`config.mk`:
```
export PLATFORM = ihp-sg13g2
export DESIGN_NAME = mem_wb_skid_reg_flat
export DESIGN_NICKNAME = d
export VERILOG_FILES = /design/src/rtl/mem_wb_skid_reg_if.sv /design/src/rtl/mem_wb_skid_reg.sv /design/src/flat_wrapper.sv
export SDC_FILE = /design/constraint.sdc
export NUM_CORES = 1
export LEC_CHECK = 0
export ABC_AREA = 0
export BUFFER_PORTS_ARGS = -buffer_cell sg13g2_buf_2
export CORE_UTILIZATION = 30
export CTS_CLUSTER_DIAMETER = 120
export CTS_CLUSTER_SIZE = 5
export DETAILED_ROUTE_END_ITERATION = 6
export PLACE_DENSITY = 0.56
export SLEW_MARGIN = 25
export SYNTH_ARGS = -nofsm -noshare
export SYNTH_HDL_FRONTEND = slang
export SYNTH_SLANG_ARGS = --single-unit
```
`constraint.sdc`:
```
create_clock -name clk -period 4.8 [get_ports clk]
set_input_delay 0.72 -clock clk [delete_from_list [all_inputs] [get_ports clk]]
set_output_delay 0.72 -clock clk [all_outputs]
set_load 0.03 [all_outputs]
```
`src/rtl/mem_wb_skid_reg_if.sv`:
```
// Handshake bundle between the memory-access unit (master) and the MEM/WB skid register (slave).
// Carries the upstream entry fields, the write-back head fields and the occupancy report.
interface mem_wb_skid_reg_if #(
    parameter int DATA_W     = 32,
    parameter int PC_W       = 30,
    parameter int REG_ADDR_W = 5,
    parameter int CTRL_OP_W  = 2,
    parameter int EXP_W      = 3
);
    logic                  in_valid;
    logic                  in_ready;
    logic [PC_W-1:0]       in_pc;
    logic                  in_en;
    logic                  in_br_flag;
    logic [CTRL_OP_W-1:0]  in_ctrl_op;
    logic [REG_ADDR_W-1:0] in_dst_addr;
    logic                  in_gpr_we_;
    logic [EXP_W-1:0]      in_exp_code;
    logic [DATA_W-1:0]     in_out;
    logic                  in_miss_align;

    logic                  out_valid;
    logic                  out_ready;
    logic [PC_W-1:0]       mem_pc;
    logic                  mem_en;
    logic                  mem_br_flag;
    logic [CTRL_OP_W-1:0]  mem_ctrl_op;
    logic [REG_ADDR_W-1:0] mem_dst_addr;
    logic                  mem_gpr_we_;
    logic [EXP_W-1:0]      mem_exp_code;
    logic [DATA_W-1:0]     mem_out;
    logic [1:0]            occupancy;

    modport master (
        output in_valid, in_pc, in_en, in_br_flag, in_ctrl_op, in_dst_addr,
               in_gpr_we_, in_exp_code, in_out, in_miss_align, out_ready,
        input  in_ready, out_valid, mem_pc, mem_en, mem_br_flag, mem_ctrl_op,
               mem_dst_addr, mem_gpr_we_, mem_exp_code, mem_out, occupancy
    );

    modport slave (
        input  in_valid, in_pc, in_en, in_br_flag, in_ctrl_op, in_dst_addr,
               in_gpr_we_, in_exp_code, in_out, in_miss_align, out_ready,
        output in_ready, out_valid, mem_pc, mem_en, mem_br_flag, mem_ctrl_op,
               mem_dst_addr, mem_gpr_we_, mem_exp_code, mem_out, occupancy
    );
endinterface

```
`src/rtl/mem_wb_skid_reg.sv`:
```
// MEM/WB pipeline register with a two-entry skid buffer and valid/ready handshake.
// in_ready is registered, so write-back back-pressure never reaches upstream combinationally.
module mem_wb_skid_reg #(
    parameter int DATA_W          = 32,
    parameter int PC_W            = 30,
    parameter int REG_ADDR_W      = 5,
    parameter int CTRL_OP_W       = 2,
    parameter int EXP_W           = 3,
    parameter int MISS_ALIGN_CODE = 4
) (
    input  logic              clk,
    input  logic              reset,
    input  logic              flush,
    mem_wb_skid_reg_if.slave  bus
);
    typedef enum logic [1:0] {
        EMPTY = 2'd0,
        ONE   = 2'd1,
        TWO   = 2'd2
    } state_t;

    typedef struct packed {
        logic [PC_W-1:0]       pc;
        logic                  en;
        logic                  br_flag;
        logic [CTRL_OP_W-1:0]  ctrl_op;
        logic [REG_ADDR_W-1:0] dst_addr;
        logic                  gpr_we_;
        logic [EXP_W-1:0]      exp_code;
        logic [DATA_W-1:0]     out;
    } entry_t;

    function automatic entry_t bubble();
        entry_t b;
        b         = '0;
        b.gpr_we_ = 1'b1;
        return b;
    endfunction

    state_t state;
    entry_t main_q;
    entry_t skid_q;
    entry_t captured;
    logic   in_ready_q;
    logic   out_valid;
    logic   push;
    logic   pop;

    assign out_valid = (state != EMPTY);
    assign push      = bus.in_valid & in_ready_q;
    assign pop       = out_valid & bus.out_ready;

    // A misaligned access keeps pc/en/br_flag for trap handling and neutralises everything else.
    // NOTE: every field gets a value on every path of this always_comb, so no latch is inferred.
    always_comb begin
        captured.pc      = bus.in_pc;
        captured.en      = bus.in_en;
        captured.br_flag = bus.in_br_flag;
        if (bus.in_miss_align) begin
            captured.ctrl_op  = '0;
            captured.dst_addr = '0;
            captured.gpr_we_  = 1'b1;
            captured.exp_code = EXP_W'(MISS_ALIGN_CODE);
            captured.out      = '0;
        end else begin
            captured.ctrl_op  = bus.in_ctrl_op;
            captured.dst_addr = bus.in_dst_addr;
            captured.gpr_we_  = bus.in_gpr_we_;
            captured.exp_code = bus.in_exp_code;
            captured.out      = bus.in_out;
        end
    end

    // NOTE: the payload registers are reset as well, because mem_* must show the bubble out of reset.
    always_ff @(posedge clk or posedge reset) begin
        if (reset) begin
            state      <= EMPTY;
            main_q     <= bubble();
            skid_q     <= bubble();
            in_ready_q <= 1'b1;
        end else if (flush) begin
            state      <= EMPTY;
            main_q     <= bubble();
            skid_q     <= bubble();
            in_ready_q <= 1'b1;
        end else begin
            // NOTE: non-blocking assignments keep every register update based on pre-edge values.
            case (state)
                EMPTY: begin
                    if (push) begin
                        main_q <= captured;
                        state  <= ONE;
                    end
                end
                ONE: begin
                    if (push && pop) begin
                        main_q <= captured;
                    end else if (push) begin
                        skid_q     <= captured;
                        state      <= TWO;
                        in_ready_q <= 1'b0;
                    end else if (pop) begin
                        main_q <= bubble();
                        state  <= EMPTY;
                    end
                end
                TWO: begin
                    if (pop) begin
                        main_q     <= skid_q;
                        skid_q     <= bubble();
                        state      <= ONE;
                        in_ready_q <= 1'b1;
                    end
                end
                default: begin
                    state      <= EMPTY;
                    main_q     <= bubble();
                    skid_q     <= bubble();
                    in_ready_q <= 1'b1;
                end
            endcase
        end
    end

    assign bus.in_ready     = in_ready_q;
    assign bus.out_valid    = out_valid;
    assign bus.occupancy    = state;
    assign bus.mem_pc       = main_q.pc;
    assign bus.mem_en       = main_q.en;
    assign bus.mem_br_flag  = main_q.br_flag;
    assign bus.mem_ctrl_op  = main_q.ctrl_op;
    assign bus.mem_dst_addr = main_q.dst_addr;
    assign bus.mem_gpr_we_  = main_q.gpr_we_;
    assign bus.mem_exp_code = main_q.exp_code;
    assign bus.mem_out      = main_q.out;
endmodule

```
`src/flat_wrapper.sv`:
```
// flat-port wrapper written by rule: the top's interface ports become plain ports
module mem_wb_skid_reg_flat 
#(
    parameter int DATA_W          = 32,
    parameter int PC_W            = 30,
    parameter int REG_ADDR_W      = 5,
    parameter int CTRL_OP_W       = 2,
    parameter int EXP_W           = 3,
    parameter int MISS_ALIGN_CODE = 4
)
  (clk, reset, flush, bus_in_valid, bus_in_pc, bus_in_en, bus_in_br_flag, bus_in_ctrl_op, bus_in_dst_addr, bus_in_gpr_we_, bus_in_exp_code, bus_in_out, bus_in_miss_align, bus_out_ready, bus_in_ready, bus_out_valid, bus_mem_pc, bus_mem_en, bus_mem_br_flag, bus_mem_ctrl_op, bus_mem_dst_addr, bus_mem_gpr_we_, bus_mem_exp_code, bus_mem_out, bus_occupancy);
  mem_wb_skid_reg_if #(.DATA_W(DATA_W), .PC_W(PC_W), .REG_ADDR_W(REG_ADDR_W), .CTRL_OP_W(CTRL_OP_W), .EXP_W(EXP_W)) bus_i ();
  input  logic clk;
  input  logic reset;
  input  logic flush;
  input wire logic [$bits(bus_i.in_valid)-1:0] bus_in_valid;
  input wire logic [$bits(bus_i.in_pc)-1:0] bus_in_pc;
  input wire logic [$bits(bus_i.in_en)-1:0] bus_in_en;
  input wire logic [$bits(bus_i.in_br_flag)-1:0] bus_in_br_flag;
  input wire logic [$bits(bus_i.in_ctrl_op)-1:0] bus_in_ctrl_op;
  input wire logic [$bits(bus_i.in_dst_addr)-1:0] bus_in_dst_addr;
  input wire logic [$bits(bus_i.in_gpr_we_)-1:0] bus_in_gpr_we_;
  input wire logic [$bits(bus_i.in_exp_code)-1:0] bus_in_exp_code;
  input wire logic [$bits(bus_i.in_out)-1:0] bus_in_out;
  input wire logic [$bits(bus_i.in_miss_align)-1:0] bus_in_miss_align;
  input wire logic [$bits(bus_i.out_ready)-1:0] bus_out_ready;
  output wire logic [$bits(bus_i.in_ready)-1:0] bus_in_ready;
  output wire logic [$bits(bus_i.out_valid)-1:0] bus_out_valid;
  output wire logic [$bits(bus_i.mem_pc)-1:0] bus_mem_pc;
  output wire logic [$bits(bus_i.mem_en)-1:0] bus_mem_en;
  output wire logic [$bits(bus_i.mem_br_flag)-1:0] bus_mem_br_flag;
  output wire logic [$bits(bus_i.mem_ctrl_op)-1:0] bus_mem_ctrl_op;
  output wire logic [$bits(bus_i.mem_dst_addr)-1:0] bus_mem_dst_addr;
  output wire logic [$bits(bus_i.mem_gpr_we_)-1:0] bus_mem_gpr_we_;
  output wire logic [$bits(bus_i.mem_exp_code)-1:0] bus_mem_exp_code;
  output wire logic [$bits(bus_i.mem_out)-1:0] bus_mem_out;
  output wire logic [$bits(bus_i.occupancy)-1:0] bus_occupancy;
  assign bus_i.in_valid = bus_in_valid;
  assign bus_i.in_pc = bus_in_pc;
  assign bus_i.in_en = bus_in_en;
  assign bus_i.in_br_flag = bus_in_br_flag;
  assign bus_i.in_ctrl_op = bus_in_ctrl_op;
  assign bus_i.in_dst_addr = bus_in_dst_addr;
  assign bus_i.in_gpr_we_ = bus_in_gpr_we_;
  assign bus_i.in_exp_code = bus_in_exp_code;
  assign bus_i.in_out = bus_in_out;
  assign bus_i.in_miss_align = bus_in_miss_align;
  assign bus_i.out_ready = bus_out_ready;
  assign bus_in_ready = bus_i.in_ready;
  assign bus_out_valid = bus_i.out_valid;
  assign bus_mem_pc = bus_i.mem_pc;
  assign bus_mem_en = bus_i.mem_en;
  assign bus_mem_br_flag = bus_i.mem_br_flag;
  assign bus_mem_ctrl_op = bus_i.mem_ctrl_op;
  assign bus_mem_dst_addr = bus_i.mem_dst_addr;
  assign bus_mem_gpr_we_ = bus_i.mem_gpr_we_;
  assign bus_mem_exp_code = bus_i.mem_exp_code;
  assign bus_mem_out = bus_i.mem_out;
  assign bus_occupancy = bus_i.occupancy;
  mem_wb_skid_reg #(.DATA_W(DATA_W), .PC_W(PC_W), .REG_ADDR_W(REG_ADDR_W), .CTRL_OP_W(CTRL_OP_W), .EXP_W(EXP_W), .MISS_ALIGN_CODE(MISS_ALIGN_CODE)) u_core (.clk(clk), .reset(reset), .flush(flush), .bus(bus_i));
endmodule
```
== Yosys cells after proc, flatten, opt, wreduce, memory -nomap -nowiden ==
Cells that the tools add are included.

* Add/subtract/negate cells: 0
* Multiply operators: 0
* Div/mod/pow operators: 0
* $lt $le $gt $ge: 0
* Equality and inequality tests: 10
* Shift operators: 0
* Mux-type cells: 23
* Bitwise logic cells: 2
* Reduce and logical (&&, ||, !) cells: 6

{| class="wikitable"
|+ Operators by type and width
! kind !! count
|-
| $mux W75 || 8
|-
| $pmux W75 S3 || 2
|-
| $mux W43 || 1
|-
| $mux W2 || 6
|-
| $reduce_and A4 Y1 || 3
|-
| $ne A3 B2 Y1 const B || 3
|-
| $ne A4 B2 Y1 const B || 2
|-
| $pmux W2 S3 || 1
|-
| $mux W1 || 4
|-
| $ne A4 B4 Y1 const B || 1
|-
| $ne A3 B3 Y1 const B || 1
|-
| $pmux W1 S3 || 1
|-
| $and A1 B1 Y1 || 2
|-
| $eq A2 B1 Y1 const B || 1
|-
| $eq A2 B2 Y1 const B || 1
|-
| $logic_not A2 Y1 || 1
|-
| $ne A2 B2 Y1 const B || 1
|-
| $reduce_bool A2 Y1 || 1
|-
| $logic_and A1 B1 Y1 || 1
|}

* Register bits after elaboration: 153
* Bits in latches: 0
* RAM bits: 0
* Memory bits (read-only): 0
* Input bits: 81
* Output and inout port bits: 79
* Word-level logic and storage cells: 59
* Memories: 0

== Logic depth before layout (Yosys ltp) ==
Gate-level depths: netlist (run 1).

* Depth after elaboration: 7
* Depth in mapped cells: 8
* Depth with buffers taken out: 4

== Worst setup path after synthesis (run 1) ==
Ideal clock, no wire load.

* Kind: input to register
* Start: input port bus_out_ready
* End: register u_core.main_q (netlist bit u_core.bus.mem_out[1])
* Library setup time: 0.119 ns
* Arrival time: 1.439 ns
* Required time: 4.681 ns
* Setup slack: 3.242 ns
* Cell stages on the path: 8
* Path buffers: 4
* Cell sequence: buf_8 nand3b_1 a21o_1 buf_4 buf_16 buf_16 o21ai_1 mux2_1

* Cells in the longest elaborated chain, start to end: 5
* Elaborated cells between the ends (all ways): 9
* Classes of those cells: eq/ne: 3; mux: 3; bitwise: 1; reduce/logical: 2

{| class="wikitable"
|+ Ends and longest elaborated chain
! element !! RTL line !! source
|-
| start, declared || flat_wrapper.sv:26 || <nowiki>input wire logic [$bits(bus_i.out_ready)-1:0] bus_out_ready;</nowiki>
|-
| $and A1 B1 Y1 * || mem_wb_skid_reg.sv:51 || <nowiki>assign pop = out_valid & bus.out_ready;</nowiki>
|-
| $logic_and A1 B1 Y1 || mem_wb_skid_reg.sv:96 || <nowiki>if (push && pop) begin</nowiki>
|-
| $mux W75 || mem_wb_skid_reg.sv:96 ||
|-
| $pmux W75 S3 || mem_wb_skid_reg.sv:88 || <nowiki>case (state)</nowiki>
|-
| $mux W75 || mem_wb_skid_reg.sv:81 || <nowiki>end else if (flush) begin</nowiki>
|-
| end signal, assigned || mem_wb_skid_reg.sv:83 || <nowiki>main_q <= bubble();</nowiki>
|-
| end signal, assigned || mem_wb_skid_reg.sv:91 || <nowiki>main_q <= captured;</nowiki>
|-
| end signal, assigned || mem_wb_skid_reg.sv:97 || <nowiki>main_q <= captured;</nowiki>
|-
| end, declared || mem_wb_skid_reg.sv:41 || <nowiki>entry_t main_q;</nowiki>
|}

Mark *: on every way between the ends. The rest lies on a longest branch, timed or not.
A chain may end at the register's enable or synchronous reset.

== Worst setup path after layout (run 1) ==
* Start: input port bus_out_ready
* End: register u_core.main_q (netlist bit u_core.bus.mem_exp_code[0])

The elaborated chain is that of the path after synthesis.

==> metrics.txt, run 1 <==
Largest stage delay, worst path 250 ps; largest net degree at the start of global routing 17; vias in the first global route 6302; Tmin final 2020 ps; layout cell share with drive strength beyond 1 22.3%; Sw Pwr 0.000635 W; CP dominant cell by count buf_1; core area 43900 um2; largest family of logic cells by synthesized area compound AO/OA/AOI/OAI gates; Global Route Usage Sum 6.11%; PwrDens 218 nW/um2; Num CTS Buffers 49; crit path launch type input port; synth unique cells 25; Final TNS setup 0 ps; DP Area 14800 um2; clock share of power 40.3%; FMAX 495 MHz; slowest cell on the critical path buf_1; Final Max Tran Viols 0; crit-path max FO 8; Die Area 60800 um2; Simple-Gate Fraction of Synth Area 13.2%; Max Cap Viol 0; post-synthesis sequential area ratio 55.8%; Crit path required time 5040 ps; XOR/XNOR share of the synthesized area 0%; Post-Layout Inst Area 16300 um2; unrepaired setup endpoints after global routing no; Comb pwr share 8.3%; Worst-Margin Slew 262 ps; post-detail-place hpwl 21.8 mm; post-CTS resize count 0; # rows 55; Worst-path clk slew 20 ps; H-Tree Depth 5; GP Congestion 0.516; postcts setup bufs 0; final wirelength 27.6 mm; Max Clock Skew 11.9 ps; DIE WIDTH 247 um; final hold viol count 0; Peak VDD IR 2.13 mV; cell area after synthesis 13400 um2; nets 1027; Leak Pwr 1820 nW; initial antenna violation count 0; TritonCTS clock tree built; n_taps 0; switching share of power 17.9%; Final Power 0.00356 W; Ys Warns 1; drt pass-1 iters 4; critical path type in2reg; Ports 160; port bufs 159; Starting DRT DRC Count 209; Layout area overhead 21.5%; Antenna Nets Post-Route 0; clk root buf buf_8; Final setup viols 0; CP cell instances buf_2, a21oi_1, o21ai_1, a21oi_2, buf_1, buf_1, buf_1, buf_1, mux2_1; DR DRC count 0; Max-Slew Margin vs Limit 89.5%; first-pass GRT wire length 43.1 mm; post-synthesis mux area share 10.1%; global route overflow 0; critical path endpoint category flop; clock sinks 153; Syn Area/Cell 19.3 um2; max-fanout violation count 1; compound-cell area share of the yosys netlist 13.2%; syn nets 775; Synth Instances 694; Skew-Pair Late Insertion Delay 370 ps; Critical Path AT 2260 ps; DIE HEIGHT 247 um; Seq pwr share 51.4%; Final period util 42.1%; HP Class reg2reg; initial core utilization 30.6%; CTS max path bufs 3; vias per inst 5.78; Cell Int Power 0.00292 W; status finished, violations left; failing checks max-fanout violations; #FFs+latches synth 153; # hold bufs at CTS 0; vias after detailed routing 5496; drt wl/cell 29.0 um; # diodes 0
[layer usage]
metal,vias up,track usage [%],routed length (um)
Metal5,-,0,0
Metal4,0,0,192
Metal3,50,10.4,13000
Metal2,2452,14.4,14500
Metal1,2994,-,-
[worst paths after layout]
check | end | start | cells past startpoint | slack (ps)
worst min register to register | u_core.skid_q[65] | u_core.skid_q[65] | 1 | 310
min in group asynchronous | u_core.bus.mem_out[12] | reset | 2 | 760
worst min-delay path | u_core.skid_q[65] | u_core.skid_q[65] | 1 | 310
worst max-delay path | u_core.bus.mem_exp_code[0] | bus_out_ready | 9 | 2780
max in group asynchronous | u_core.skid_q[68] | reset | 6 | 3040
worst max register to register | u_core.skid_q[8] | u_core.bus.occupancy[1] | 10 | 2880
[through the flow]
stage / worst slack (ps) / utilization [%] / hold WS, ps / cells
final: 2780 / 37.1 / 307 / 951
after floorplan: 1270 / - / 291 / 694
after CTS: 2770 / 37.1 / 309 / 951
after global placement: 2410 / 33.6 / 298 / 895
after global routing: 2640 / 37.1 / 313 / 951
after detailed placement: 2370 / 33.6 / 302 / 895
[critical path, delay by kind of cell]
kind / cells / cell delay, ps
AO/OA/AOI/OAI: 3 / 350
buffers and inverters: 5 / 1000
multiplexers: 1 / 210
[kinds of logic after synthesis]
kind of cell           count (synthesis)
multiplexers                          75
AND/OR/NAND/NOR                      208
AO/OA/AOI/OAI                        162
buffers and inverters                 96
flip-flops                           153
[sequential cells by signal, summed over array words and instances (netlist names), 2 cells and up]
register                 flops
u_core.bus.mem_dst_addr      5
u_core.bus.mem_pc           30
u_core.bus.occupancy         2
u_core.bus.mem_ctrl_op       2
u_core.skid_q               75
u_core.bus.mem_out          32
u_core.bus.mem_exp_code      3
[cell type report]
class | count | area, um2
clock buffers | 49 | 1500
multi-input cells | 445 | 4890
flip-flops and latches | 153 | 7500
clock inverters | 7 | 38.1
repair buffers | 260 | 2180
inverters | 37 | 201
fillers | 2785 | 27600
[power by group through the flow]
stage	sequential, W	clock, W	combinational (W)
floorplan	0.00190	0	0.000168
global placement	0.00184	0	0.000301
detailed placement	0.00184	0	0.000302
CTS	0.00183	0.00146	0.000302
global route	0.00183	0.00152	0.000323
finish	0.00183	0.00143	0.000295
[Yosys cell counts, drive strengths merged]
library cell	number	area, um2
nor2	77	562
a21oi	4	47.2
nor3	3	27.2
nand2b	44	405
a221oi	1	14.5
or2	2	18.1
mux2	75	1360
or3	2	25.4
inv	37	201
dfrbpq	153	7500
o21ai	79	717
buf	59	835
a22oi	1	10.8
nand2	3	21.8
nand3b	2	25.4
nor2b	1	9.07
a21o	77	978
nand3	74	671
[cell usage in the layout, fill, tap and decap left out]
cell	instances
nand2_1	3
buf_1	101
o21ai_1	79
nor2b_1	1
a22oi_1	1
buf_16	16
a221oi_1	1
or2_1	2
buf_8	33
inv_1	44
a21o_1	77
a21oi_2	2
nand2b_1	43
nand3b_1	2
a21oi_1	2
nand3_1	74
nor2_2	1
nor2_1	76
or3_1	2
buf_2	159
nand2b_2	1
mux2_1	75
dfrbpq_1	153
nor3_1	3
Power figures use the tool's default switching activity.
==> inputs of run 2 (changes only) <==
==> constraint.sdc (replaced) <==
create_clock -name clk -period 2.1 [get_ports clk]
set_input_delay 0.315 -clock clk [delete_from_list [all_inputs] [get_ports clk]]
set_output_delay 0.315 -clock clk [all_outputs]
set_load 0.03 [all_outputs]
==> run 2 against run 1 <==
Effect of this change:
- worst setup slack got worse by 2200 ps
- the flow still finishes with violations (max-fanout violations)
- clock power rose by 130%
- routed wire length rose by 3.2%
- highest routed layer unchanged
- sequential share of layout area fell by 0.28 points
- hold slack got worse by 170 ps
- critical path type is now reg2reg
- final area rose by 0.62%
- final cell count rose by 1.3%
- largest cell class unchanged
==> metrics.txt, run 2 (synthesized netlist as in run 1, its figures left out) <==
Sw Pwr 0.00147 W (+130%); GP Congestion 0.508 (-1.5%); largest net degree at the start of global routing 17 (unchanged); Leak Pwr 1810 nW (-0.66%); clk root buf buf_8; # diodes 0 (unchanged); Seq pwr share 51.3% (about the same); final wirelength 28.5 mm (+3.2%); DR DRC count 0 (unchanged); clock sinks 153 (unchanged); layout cell share with drive strength beyond 1 22.5% (+0.24 points); TritonCTS clock tree built; vias per inst 5.88 (+1.7%); HP Class in2reg; Max Cap Viol 0 (unchanged); first-pass GRT wire length 44.5 mm (+3.1%); # rows 55 (unchanged); Final Power 0.00815 W (+130%); critical path endpoint category flop; postcts setup bufs 0 (unchanged); Layout area overhead 22.2%; Metal3 wire len 12.5 mm (-3.4%); Worst Setup Slack post-DPL 565 ps (-1810 ps); vias after detailed routing 5660 (+3.0%); Antenna Nets Post-Route 0 (unchanged); CTS max path bufs 3 (unchanged); initial antenna violation count 0 (unchanged); Final setup viols 0 (unchanged); DIE WIDTH 247 um (unchanged); unrepaired setup endpoints after global routing no; Ports 160 (unchanged); post-CTS resize count 0 (unchanged); Starting DRT DRC Count 214 (+2.4%); commonest cells after routing, fill and taps aside buf_2 (162), dfrbpq_1 (153), buf_1 (109), o21ai_1 (79), a21o_1 (77); Comb pwr share 8.5% (+0.2 points); nets 1039 (+1.2%); Max-Slew Margin vs Limit 90.1% (+0.56 points); crit-path max FO 8 (unchanged); Tmin final 1510 ps; Critical Path AT 1760 ps (-500 ps); n_taps 0 (unchanged); max-fanout violation count 1 (unchanged); Crit path required time 2350 ps (-2690 ps); Max Clock Skew 4.66 ps (-7.27 ps); vias in the first global route 6370 (+1.1%); Peak VDD IR 4.72 mV (+120%); Worst-path clk slew 30 ps (about the same); Max Used Layer Metal4; Final period util 71.8%; Post-Layout Inst Area 16400 um2 (+0.62%); most common cell after layout, fill and taps aside buf_2; # hold bufs at CTS 0 (unchanged); failing checks max-fanout violations; Top reg by flops u_core.skid_q; Worst-Margin Slew 248 ps (-14.0 ps); FMAX 663 MHz; Global Route Usage Sum 6.31% (+0.20 points); status finished, violations left; port bufs 159 (unchanged); crit path launch type flop; Final TNS setup 0 ps (unchanged); final hold viol count 0 (unchanged); Final Max Tran Viols 0 (unchanged); DP Area 14900 um2 (+0.69%); clock share of power 40.2% (about the same); initial core utilization 30.6% (unchanged); WHS Path Cells 2 (+1); H-Tree Depth 5 (unchanged); Metal4 WL 181 um (-5.7%); post-detail-place hpwl 22.2 mm (+2.2%); Num CTS Buffers 49 (unchanged); Final Worst Setup Slack 592 ps (-2190 ps); Register-to-Register Path Depth 7 (-3); drt pass-1 iters 4 (unchanged); critical path type reg2reg; Die Area 60800 um2 (unchanged); post-route core utilization 37.4% (+0.23 points); core area 43900 um2 (unchanged); PwrDens 497 nW/um2 (+130%); WL Metal2 15.8 mm (+9.2%); global route overflow 0 (unchanged); switching share of power 18.0% (+0.14 points); Cell Int Power 0.00668 W (+130%); Skew-Pair Late Insertion Delay 370 ps (about the same); drt wl/cell 29.6 um (+1.9%); DIE HEIGHT 247 um (unchanged); max FFs per register 75 (unchanged)
[run 2: cell count changes in the layout (fill, tap and decap cells not counted)]
cell   previous run  this run
buf_1           101       109
buf_2           159       162
buf_4             0         1
inv_1            44        43
inv_2             0         1
[run 2: power by group through the flow]
stage / Combinational (W) / Sequential [W] / Clock [W]
5_1_grt: 0.000756 / 0.00419 / 0.00347
4_1_cts: 0.000705 / 0.00418 / 0.00333
6_report: 0.000690 / 0.00418 / 0.00328
3_5_place_dp: 0.000703 / 0.00422 / 0
3_3_place_gp: 0.000700 / 0.00422 / 0
2_1_floorplan: 0.000383 / 0.00432 / 0
[run 2: metrics by stage]
step | cells | hold slack, ps
5_1_grt | 963 | 111
2_1_floorplan | 694 | 291
4_1_cts | 963 | 108
6_report | 963 | 138
3_5_place_dp | 907 | 302
3_3_place_gp | 907 | 298
[run 2: worst paths after layout]
| path | startpoint | end | slack [ps] |
|---|---|---|---|
| min | bus_out_ready | u_core.bus.occupancy[1] | 140 |
| max reg2reg | u_core.bus.occupancy[1] | u_core.bus.mem_pc[27] | 590 |
| min reg2reg | u_core.skid_q[8] | u_core.skid_q[8] | 310 |
| max | u_core.bus.occupancy[1] | u_core.bus.mem_pc[27] | 590 |
| min in group asynchronous | reset | u_core.bus.mem_out[11] | 370 |
| max in group asynchronous | reset | u_core.bus.mem_out[25] | 1250 |
[run 2: area by class of cell]
class | instances | area (um2)
Timing Repair Buffer | 272 | 2280
Clock inverter | 7 | 38.1
Fill cell | 2818 | 27500
Clock buffer | 49 | 1500
Inverter | 37 | 203
Sequential cell | 153 | 7500
Multi-Input combinational cell | 445 | 4890
[run 2: routing by layer]
layer   GRT usage (%)  up-vias
Metal1              -     3020
Metal2           15.7     2603
Metal3           10.1       37
Metal4              0        0
Metal5              0        -
[run 2: critical path, stage by stage, from the launching register on]
cell,delay [ps]
dfrbpq_1,250
buf_1,160
buf_1,230
buf_1,230
buf_1,210
nand3_1,120
o21ai_1,60
mux2_1,130
==> inputs of run 3 (changes only) <==
--- a/config.mk
+++ b/config.mk
@@ -11,7 +11,7 @@
 export CTS_CLUSTER_DIAMETER = 120
 export CTS_CLUSTER_SIZE = 5
 export DETAILED_ROUTE_END_ITERATION = 6
-export PLACE_DENSITY = 0.56
+export PLACE_DENSITY = 0.58
 export SLEW_MARGIN = 25
 export SYNTH_ARGS = -nofsm -noshare
 export SYNTH_HDL_FRONTEND = slang
==> constraint.sdc (replaced) <==
create_clock -name clk -period 1.34 [get_ports clk]
set_input_delay 0.201 -clock clk [delete_from_list [all_inputs] [get_ports clk]]
set_output_delay 0.201 -clock clk [all_outputs]
set_load 0.03 [all_outputs]
==> run 3 against run 2 <==
Effect of this change:
- the run still ends with max-fanout violations unresolved
- non-clock buffer count rose by 13
- die area did not move
- sequential power rose by 57%
- critical path depth fell by 4
- final cell count rose by 1.3%
- highest routed layer is now Metal5
==> metrics.txt, run 3 (synthesized netlist as in run 1, its figures left out) <==
status finished, violations left; failing checks max-fanout violations; Skew-Pair Late Insertion Delay 370 ps (about the same); n_taps 0 (unchanged); Top reg by flops u_core.skid_q; setup slack on the worst flop-to-flop path 120 ps (-470 ps); Starting DRT DRC Count 185 (-14%); Ports 160 (unchanged); crit path launch type flop; Crit path required time 1140 ps (-1210 ps); post-detail-place hpwl 21.9 mm (-1.3%); initial core utilization 30.6% (unchanged); largest net degree at the start of global routing 17 (unchanged); most common cell after layout, fill and taps aside buf_2; hold endpoint u_core.bus.occupancy[1]; Metal3 wire len 13.5 mm (+7.6%); drt wl/cell 28.8 um (-2.7%); HP Class in2reg; Layout area overhead 24.4%; Max-Slew Margin vs Limit 90.5% (+0.42 points); Worst-path clk slew 30 ps (about the same); Max Cap Viol 0 (unchanged); # diodes 0 (unchanged); Final Max Tran Viols 0 (unchanged); clk root buf buf_8; Leak Pwr 1800 nW (-0.50%); GP Congestion 0.509 (+0.12%); WHS Path Cells 2 (unchanged); first-pass GRT wire length 44.0 mm (-0.99%); Num CTS Buffers 49 (unchanged); crit-path max FO 8 (unchanged); FMAX 805 MHz; hold path start bus_out_ready; worst reg2reg endpoint u_core.bus.mem_pc[7]; Worst-Margin Slew 238 ps (-10.6 ps); vias after detailed routing 5592 (-1.2%); DIE WIDTH 247 um (unchanged); initial antenna violation count 0 (unchanged); reg2reg start u_core.bus.occupancy[1]; TritonCTS clock tree built; final hold viol count 0 (unchanged); nets 1052 (+1.3%); Max Clock Skew 4.17 ps (-0.493 ps); Max Used Layer Metal5; PwrDens 768 nW/um2 (+54%); core area 43900 um2 (unchanged); clock sinks 153 (unchanged); Die Area 60800 um2 (unchanged); postcts setup bufs 0 (unchanged); layout cell share with drive strength beyond 1 26.2% (+3.7 points); DR DRC count 0 (unchanged); max-fanout violation count 1 (unchanged); critical path type reg2out; Final setup viols 0 (unchanged); global route overflow 0 (unchanged); max FFs per register 75 (unchanged); Critical Path AT 1040 ps (-720 ps); Final Power 0.0128 W (+57%); CTS max path bufs 3 (unchanged); H-Tree Depth 5 (unchanged); commonest cells after routing, fill and taps aside buf_2 (188), dfrbpq_1 (153), buf_1 (83), o21ai_1 (79), a21o_1 (77); Metal4 WL 217 um (+20%); # rows 55 (unchanged); vias in the first global route 6473 (+1.6%); Peak VDD IR 8.99 mV (+90%); Tmin final 1240 ps; Final TNS setup 0 ps (unchanged); filler cell count 2789 (-1.0%); final wirelength 28.1 mm (-1.4%); Antenna Nets Post-Route 0 (unchanged); unrepaired setup endpoints after global routing no; WL Metal2 14.4 mm (-8.8%); vias per inst 5.73 (-2.5%); Final period util 92.8%; DIE HEIGHT 247 um (unchanged); critical path endpoint category output port; Register-to-Register Path Depth 6 (-1); port bufs 159 (unchanged); Global Route Usage Sum 6.26% (-0.052 points); drt pass-1 iters 4 (unchanged)
run 3: per-stage QoR:
stage	util [%]	std cells	area, um2	worst slack (ps)	hold slack [ps]
after floorplan	-	694	13400	200	291
after global placement	34.5	919	15100	76.7	298
after detailed placement	34.5	920	15200	60.5	302
after CTS	38.0	976	16700	5.77	4.06
after global routing	38.0	976	16700	2.44	3.81
final	38.0	976	16700	97.0	28.2
run 3: what timing repair did:
| action | 4_1_cts | 5_1_grt |
|---|---|---|
| resized for setup | 0 | 5 |
| setup endpoints to repair | 0 | 30 |
| hold buffers | 0 | 0 |
| hold endpoints to repair | 0 | 0 |
run 3: worst max-delay path, stage by stage, from the launching register on:
cell      delay, ps
dfrbpq_1        230
buf_2           160
buf_2           150
buf_2           140
run 3: final cells by class:
class | count | area, um2 | area share, %
sequential | 153 | 7500 | 44.9
clock buffer | 49 | 1500 | 9.00
timing repair buffer | 285 | 2570 | 15.4
inverter | 37 | 207 | 1.24
multi-input combinational | 445 | 4890 | 29.3
clock inverter | 7 | 38.1 | 0.228
run 3: worst max-delay path by stage:
stage,endpoint,start,cells after the start,slack [ps]
2_1_floorplan,u_core.bus.mem_ctrl_op[0],u_core.bus.occupancy[0],6,200
3_3_place_gp,u_core.bus.mem_pc[7],u_core.bus.occupancy[0],7,80
3_5_place_dp,u_core.bus.mem_out[6],bus_out_ready,7,60
4_1_cts,bus_occupancy[1],u_core.bus.occupancy[1],3,6
5_1_grt,u_core.bus.mem_out[0],u_core.bus.occupancy[0],6,2
6_report,bus_occupancy[1],u_core.bus.occupancy[1],3,100
run 3: power by group:
group / total (W) / switching, W / internal, W
Clock: 0.00513 / 0.00158 / 0.00355
Sequential: 0.00655 / 0.0000780 / 0.00647
Combinational: 0.00113 / 0.000637 / 0.000496
run 3: routing by layer:
layer | global-route usage (%) | vias to the layer above
Metal1 | - | 3040
Metal2 | 14.4 | 2517
Metal3 | 10.9 | 33
Metal4 | 0 | 2
Metal5 | 0 | -
